## src/rtl/fpro_bus_arbiter.sv

```systemverilog
// fpro_bus_arbiter: shares the FPro bus between two masters (m0 = MCS bridge,
// m1 = secondary master). Round-robin grant, one transfer every three cycles:
// IDLE (arbitrate and latch) -> ISSUE (one-cycle bus strobe) -> ACK (pulse + read data).
// Optional feature macro FPRO_ARB_LOCK_EN adds mX_lock ports. A transfer latched with
// lock=1 keeps the bus reserved for the same master until one of its transfers
// latched with lock=0 completes.
module fpro_bus_arbiter #(
    parameter int ADDR_W = 21,
    parameter int DATA_W = 32
) (
    input  logic              clk,
    input  logic              reset,
    input  logic              m0_req,
    input  logic              m0_wr,
    input  logic              m0_video,
    input  logic [ADDR_W-1:0] m0_addr,
    input  logic [DATA_W-1:0] m0_wr_data,
`ifdef FPRO_ARB_LOCK_EN
    input  logic              m0_lock,
`endif
    output logic              m0_ack,
    output logic [DATA_W-1:0] m0_rd_data,
    input  logic              m1_req,
    input  logic              m1_wr,
    input  logic              m1_video,
    input  logic [ADDR_W-1:0] m1_addr,
    input  logic [DATA_W-1:0] m1_wr_data,
`ifdef FPRO_ARB_LOCK_EN
    input  logic              m1_lock,
`endif
    output logic              m1_ack,
    output logic [DATA_W-1:0] m1_rd_data,
    output logic              fp_mmio_cs,
    output logic              fp_video_cs,
    output logic              fp_write,
    output logic              fp_read,
    output logic [ADDR_W-1:0] fp_addr,
    output logic [DATA_W-1:0] fp_write_data,
    input  logic [DATA_W-1:0] fp_read_data
);

    typedef enum logic [1:0] {
        ST_IDLE  = 2'd0,
        ST_ISSUE = 2'd1,
        ST_ACK   = 2'd2
    } state_t;

    state_t            state_q, state_d;
    logic              gnt_q, gnt_d;
    logic              wr_q, wr_d;
    logic              last_grant_q, last_grant_d;
    logic [DATA_W-1:0] rd_q, rd_d;
    logic              fp_mmio_cs_q, fp_mmio_cs_d;
    logic              fp_video_cs_q, fp_video_cs_d;
    logic              fp_write_q, fp_write_d;
    logic              fp_read_q, fp_read_d;
    logic [ADDR_W-1:0] fp_addr_q, fp_addr_d;
    logic [DATA_W-1:0] fp_write_data_q, fp_write_data_d;
    logic              m0_ack_q, m0_ack_d;
    logic              m1_ack_q, m1_ack_d;
    logic [DATA_W-1:0] m0_rd_data_q, m0_rd_data_d;
    logic [DATA_W-1:0] m1_rd_data_q, m1_rd_data_d;
`ifdef FPRO_ARB_LOCK_EN
    logic              lock_q, lock_d;
    logic              locked_q, locked_d;
`endif

    logic              req0_s;
    logic              req1_s;
    logic              next_gnt_s;

    // Qualify requests (a held lock masks the other master) and pick the round-robin winner.
    always_comb begin
        req0_s = m0_req;
        req1_s = m1_req;
`ifdef FPRO_ARB_LOCK_EN
        if (locked_q) begin
            if (last_grant_q) begin
                req0_s = 1'b0;
            end else begin
                req1_s = 1'b0;
            end
        end else begin
            req0_s = m0_req;
            req1_s = m1_req;
        end
`endif
        if (req0_s && req1_s) begin
            next_gnt_s = ~last_grant_q;
        end else begin
            next_gnt_s = req1_s;
        end
    end

    // Next-state and next-output computation for the IDLE/ISSUE/ACK sequence.
    always_comb begin
        state_d         = state_q;
        gnt_d           = gnt_q;
        wr_d            = wr_q;
        last_grant_d    = last_grant_q;
        rd_d            = rd_q;
        fp_mmio_cs_d    = 1'b0;
        fp_video_cs_d   = 1'b0;
        fp_write_d      = 1'b0;
        fp_read_d       = 1'b0;
        fp_addr_d       = {ADDR_W{1'b0}};
        fp_write_data_d = {DATA_W{1'b0}};
        m0_ack_d        = 1'b0;
        m1_ack_d        = 1'b0;
        m0_rd_data_d    = {DATA_W{1'b0}};
        m1_rd_data_d    = {DATA_W{1'b0}};
`ifdef FPRO_ARB_LOCK_EN
        lock_d          = lock_q;
        locked_d        = locked_q;
`endif
        case (state_q)
            ST_IDLE: begin
                if (req0_s || req1_s) begin
                    gnt_d           = next_gnt_s;
                    wr_d            = next_gnt_s ? m1_wr : m0_wr;
                    fp_mmio_cs_d    = next_gnt_s ? ~m1_video : ~m0_video;
                    fp_video_cs_d   = next_gnt_s ? m1_video : m0_video;
                    fp_write_d      = next_gnt_s ? m1_wr : m0_wr;
                    fp_read_d       = next_gnt_s ? ~m1_wr : ~m0_wr;
                    fp_addr_d       = next_gnt_s ? m1_addr : m0_addr;
                    fp_write_data_d = next_gnt_s ? m1_wr_data : m0_wr_data;
`ifdef FPRO_ARB_LOCK_EN
                    lock_d          = next_gnt_s ? m1_lock : m0_lock;
`endif
                    state_d         = ST_ISSUE;
                end else begin
                    state_d = ST_IDLE;
                end
            end
            ST_ISSUE: begin
                // The slot drives read data combinationally during the strobe cycle.
                if (!wr_q) begin
                    rd_d = fp_read_data;
                end else begin
                    rd_d = rd_q;
                end
                if (gnt_q) begin
                    m1_ack_d     = 1'b1;
                    m1_rd_data_d = rd_d;
                end else begin
                    m0_ack_d     = 1'b1;
                    m0_rd_data_d = rd_d;
                end
                state_d = ST_ACK;
            end
            ST_ACK: begin
                last_grant_d = gnt_q;
`ifdef FPRO_ARB_LOCK_EN
                locked_d     = lock_q;
`endif
                state_d      = ST_IDLE;
            end
            default: begin
                state_d = ST_IDLE;
            end
        endcase
    end

    // State and registered outputs; reset abandons any transfer and drops every strobe.
    always_ff @(posedge clk or negedge reset) begin
        if (!reset) begin
            state_q         <= ST_IDLE;
            gnt_q           <= 1'b0;
            wr_q            <= 1'b0;
            last_grant_q    <= 1'b1;
            rd_q            <= {DATA_W{1'b0}};
            fp_mmio_cs_q    <= 1'b0;
            fp_video_cs_q   <= 1'b0;
            fp_write_q      <= 1'b0;
            fp_read_q       <= 1'b0;
            fp_addr_q       <= {ADDR_W{1'b0}};
            fp_write_data_q <= {DATA_W{1'b0}};
            m0_ack_q        <= 1'b0;
            m1_ack_q        <= 1'b0;
            m0_rd_data_q    <= {DATA_W{1'b0}};
            m1_rd_data_q    <= {DATA_W{1'b0}};
`ifdef FPRO_ARB_LOCK_EN
            lock_q          <= 1'b0;
            locked_q        <= 1'b0;
`endif
        end else begin
            state_q         <= state_d;
            gnt_q           <= gnt_d;
            wr_q            <= wr_d;
            last_grant_q    <= last_grant_d;
            rd_q            <= rd_d;
            fp_mmio_cs_q    <= fp_mmio_cs_d;
            fp_video_cs_q   <= fp_video_cs_d;
            fp_write_q      <= fp_write_d;
            fp_read_q       <= fp_read_d;
            fp_addr_q       <= fp_addr_d;
            fp_write_data_q <= fp_write_data_d;
            m0_ack_q        <= m0_ack_d;
            m1_ack_q        <= m1_ack_d;
            m0_rd_data_q    <= m0_rd_data_d;
            m1_rd_data_q    <= m1_rd_data_d;
`ifdef FPRO_ARB_LOCK_EN
            lock_q          <= lock_d;
            locked_q        <= locked_d;
`endif
        end
    end

    assign m0_ack        = m0_ack_q;
    assign m1_ack        = m1_ack_q;
    assign m0_rd_data    = m0_rd_data_q;
    assign m1_rd_data    = m1_rd_data_q;
    assign fp_mmio_cs    = fp_mmio_cs_q;
    assign fp_video_cs   = fp_video_cs_q;
    assign fp_write      = fp_write_q;
    assign fp_read       = fp_read_q;
    assign fp_addr       = fp_addr_q;
    assign fp_write_data = fp_write_data_q;

endmodule

```

## config.mk

```make
export PLATFORM = ihp-sg13g2
export DESIGN_NAME = fpro_bus_arbiter
export DESIGN_NICKNAME = d
export VERILOG_FILES = /design/src/rtl/fpro_bus_arbiter.sv
export SDC_FILE = /design/constraint.sdc
export NUM_CORES = 1
export LEC_CHECK = 0
export ABC_AREA = 1
export BUFFER_PORTS_ARGS = -buffer_cell sg13g2_buf_2
export CAP_MARGIN = 20
export CORE_MARGIN = 17
export CORE_UTILIZATION = 50
export DETAILED_ROUTE_END_ITERATION = 10
export HOLD_SLACK_MARGIN = 0.06
export PLACE_DENSITY_LB_ADDON = 0.15
export SYNTH_ARGS = -nofsm -noshare
export SYNTH_HDL_FRONTEND = slang
export SYNTH_SLANG_ARGS = --single-unit
```

## constraint.sdc

```tcl
create_clock -name clk -period 1.05 [get_ports clk]
set_input_delay 0.315 -clock clk [delete_from_list [all_inputs] [get_ports clk]]
set_output_delay 0.315 -clock clk [all_outputs]
set_load 0.02 [all_outputs]
```

==> flow_summary_export.csv <==
group,metric,value,unit
setup_path,crit_arrival,0.66,ns
power,p_seq_share,48.0,%
timing,hold_violations,0,
floorplanning,core,23220,um^2
global_routing,antenna_found_initial,0,
final_layout,drive_above_1_share,40.85,%
logic_synthesis,synthesis.area,11900,um^2
clocking,clk_pin_slew_worst_paths,0.03,ns
global_routing,grt_pass1_vias,5835,
clocking,clockBufferDepth,3,
power,powerDensity,1453,nW/um^2
logic_synthesis,syn_area_per_cell,19.38,um^2
detailed_routing,drtPass1Iterations,4,
timing,hold_ws,0.1351,ns
global_routing,grt_pass1_wl,41.26,mm
detailed_routing,wl_metal3,12.10,mm
floorplanning,die_w,188.3,um
power,switching_share,24.37,%
timing,final.min_clock_period,0.9719,ns
setup_path,critical_path.top_delay_family,"flip-flops",
final_layout,multi_input_area,3273,um^2
timing,worst_slew_pin_slew,0.2190,ns
detailed_routing,vias,5274,
min_path,hold_class,"input pin to flop",
clocking,cts_sinks,160,
setup_path,worstPathBufferInverterCount,1,
run_status,outcome,"finished with violations",
detailed_routing,drt-initial-drc-count,214,
min_path,hold-path-cell-count,3,
clocking,numCtsBuffers,49,
clocking,cts_hold_buf,0,
detailed_routing,route.metal4.wl,356,um
logic_synthesis,synth_comb_area_leader,"simple AND/OR/NAND/NOR gates",
timing,setup_tns,0,ns
flow_run,drv_cap,0,
floorplanning,tap_cells,0,
setup_path,critPathSlowestCell,"dfrbpq_1",
setup_path,critPathCaptureType,"primary output",
timing,rsz0062_at_grt,"true",
final_layout,most-common-layout-cells,"290 x buf_2, 206 x nor2_1, 160 x dfrbpq_1",
floorplanning,io_pins,269,
floorplanning,initial_utilization,51.23,%
clocking,clk_latency,0.37,ns
setup_path,rr_endpoint,"m1_rd_data[21]",
floorplanning,fp.dieH,188.3,um
power,power.share.clock,26.7,%
run_status,violations,"max-fanout violations",
logic_synthesis,synth_simple_gate_area_share,24.73,%
timing,max_freq,1029,MHz
power,internal_power,18.31,mW
clocking,ctsRootBufferMaster,"buf_8",
global_routing,grt_overflow_total,0,
logic_synthesis,synthesis.nets,760,
logic_synthesis,ys.flop_type,"dfrbpq_1",
global_routing,grt_usage,10.15,%
final_layout,fin_nets,1154,
placed_design,dp.final_hpwl,21.46,mm
final_layout,syn2layout_area_growth,40.00,%
global_routing,grt_max_degree,17,
logic_synthesis,yosysSeqAreaShare,65.87,%
setup_path,crit_start,"fp_write_data[17]",
setup_path,startpoint_type,"flop",
final_layout,final_common_cell,"buf_2",
placed_design,dp.cells,954,
detailed_routing,metal2_length,14.55,mm
logic_synthesis,synth_seq_cells,160,
power,power_frac_comb,25.2,%
logic_synthesis,synth_compound_area_share,2.745,%
setup_path,rrSetupSlack,0.08,ns
placed_design,port_buffers,268,
final_layout,stdcell_count,1006,
setup_path,crit_fanout,1,
setup_path,required,0.73,ns
setup_path,crit_type,"flop to primary output",
setup_path,crit_path_cell_trace,"buf_2",
final_layout,register_area,7838,um^2
timing,setup_viol,0,
logic_synthesis,synth-xor-area-share,0,%
floorplanning,dieArea,35440,um^2
timing,skew,0.007658,ns
min_path,min_from,"m0_wr_data[4]",
logic_synthesis,yosys.cell_types.count,20,
logic_synthesis,syn-instance-count,614,
floorplanning,rows,40,
final_layout,n_antenna_cell,0,
detailed_routing,drc,0,
setup_path,ff2ff_path_depth,6,
power,power.switching,5.899,mW
clocking,htree_levels,5,
timing,slew_viol_final,0,
logic_synthesis,yosysWarnings,1,
clocking,cts_tree,"done",
detailed_routing,ant_nets,0,
setup_path,regToRegStartpoint,"state_q[0]",
final_layout,nFillCells,1022,
power,leakage,555.2,nW
power,finalPower,24.21,mW
min_path,holdPathEnd,"fp_write_data[4]",
setup_path,max_stage_delay,0.19,ns
detailed_routing,post_drt_via_cell_ratio,5.243,
timing,drv_fanout,1,
power,ir_drop,13.54,mV
timing,period_share,92.56,%
logic_synthesis,synthMuxAreaShare,0,%
placed_design,gp_congestion,0.6217,
timing,slew_headroom,91.26,%
detailed_routing,routedWlPerCell,26.84,um
detailed_routing,wl,27.00,mm
## registers in the layout, indices dropped and copies added (netlist names), 2 cells and up
register / flops
fp_write_data: 32
m0_rd_data: 32
m1_rd_data: 32
rd_q: 32
fp_addr: 21
state_q: 2
## metal layers
metal | up-vias | global-route usage, % | part of all wire, %
Metal1 | 2863 | - | -
Metal2 | 2358 | 25.49 | 54
Metal3 | 53 | 16.07 | 45
Metal4 | 0 | 0.1633 | 1.3
Metal5 | - | 0 | 0
## kinds of logic after synthesis
| group | Yosys count |
|---|---|
| compound gates | 36 |
| buf+inv | 79 |
| flops | 160 |
| simple gates | 339 |
## power groups by stage
| stage | Sequential (mW) | Clock [mW] | Combinational (mW) |
|---|---|---|---|
| finish | 11.6 | 6.47 | 6.11 |
| floorplan | 12.4 | 0 | 2.82 |
| global placement | 11.7 | 0 | 5.90 |
| CTS | 11.7 | 6.55 | 6.11 |
| global route | 11.7 | 6.82 | 6.69 |
| detailed placement | 11.7 | 0 | 6.06 |
## through the flow
step                setup slack [ns]  area (um^2)  utilization, %
floorplan                     0.1727        11900               -
global placement           -0.008150        15090           64.99
detailed placement           -0.1877        15110           65.05
CTS                          0.03567        16610           71.54
global route               -0.009789        16660           71.73
finish                       0.07810        16660           71.73
## synthesized netlist by cell type (3+ instances only)
cell type  instances  share of area, %
buf_1              7              0.43
buf_16             4               1.5
buf_2             18               1.4
buf_4              6              0.73
buf_8              3              0.59
dfrbpq_1         160                66
inv_1             37               1.7
nand2_1           42               2.6
nand3b_1          32               3.4
nor2_1           206                13
nor3_1            26               2.0
nor3_2            27               3.7
o21ai_1           34               2.6
## how the worst max path moves through the flow
stage,slack (ns),cells after the start,end
floorplan,0.17,6,fp_addr[0]
global route,-0.01,6,m1_rd_data[31]
finish,0.08,1,fp_write_data[17]
global placement,-0.008,8,fp_addr[9]
detailed placement,-0.19,8,fp_addr[8]
CTS,0.04,8,fp_addr[8]
## final cells by class
class	instances	area share, %
Inverter	41	1.427
Clock buffer	49	9.030
Sequential cell	160	47.05
Timing Repair Buffer	381	22.84
Multi-Input combinational cell	375	19.65
## what timing repair did
action                     in CTS  in global routing
setup endpoints to repair       5                 18
setup buffers                   0                  3
pin swaps                       0                  3
gates resized for setup         1                  5
Power figures use the tool's default switching activity.
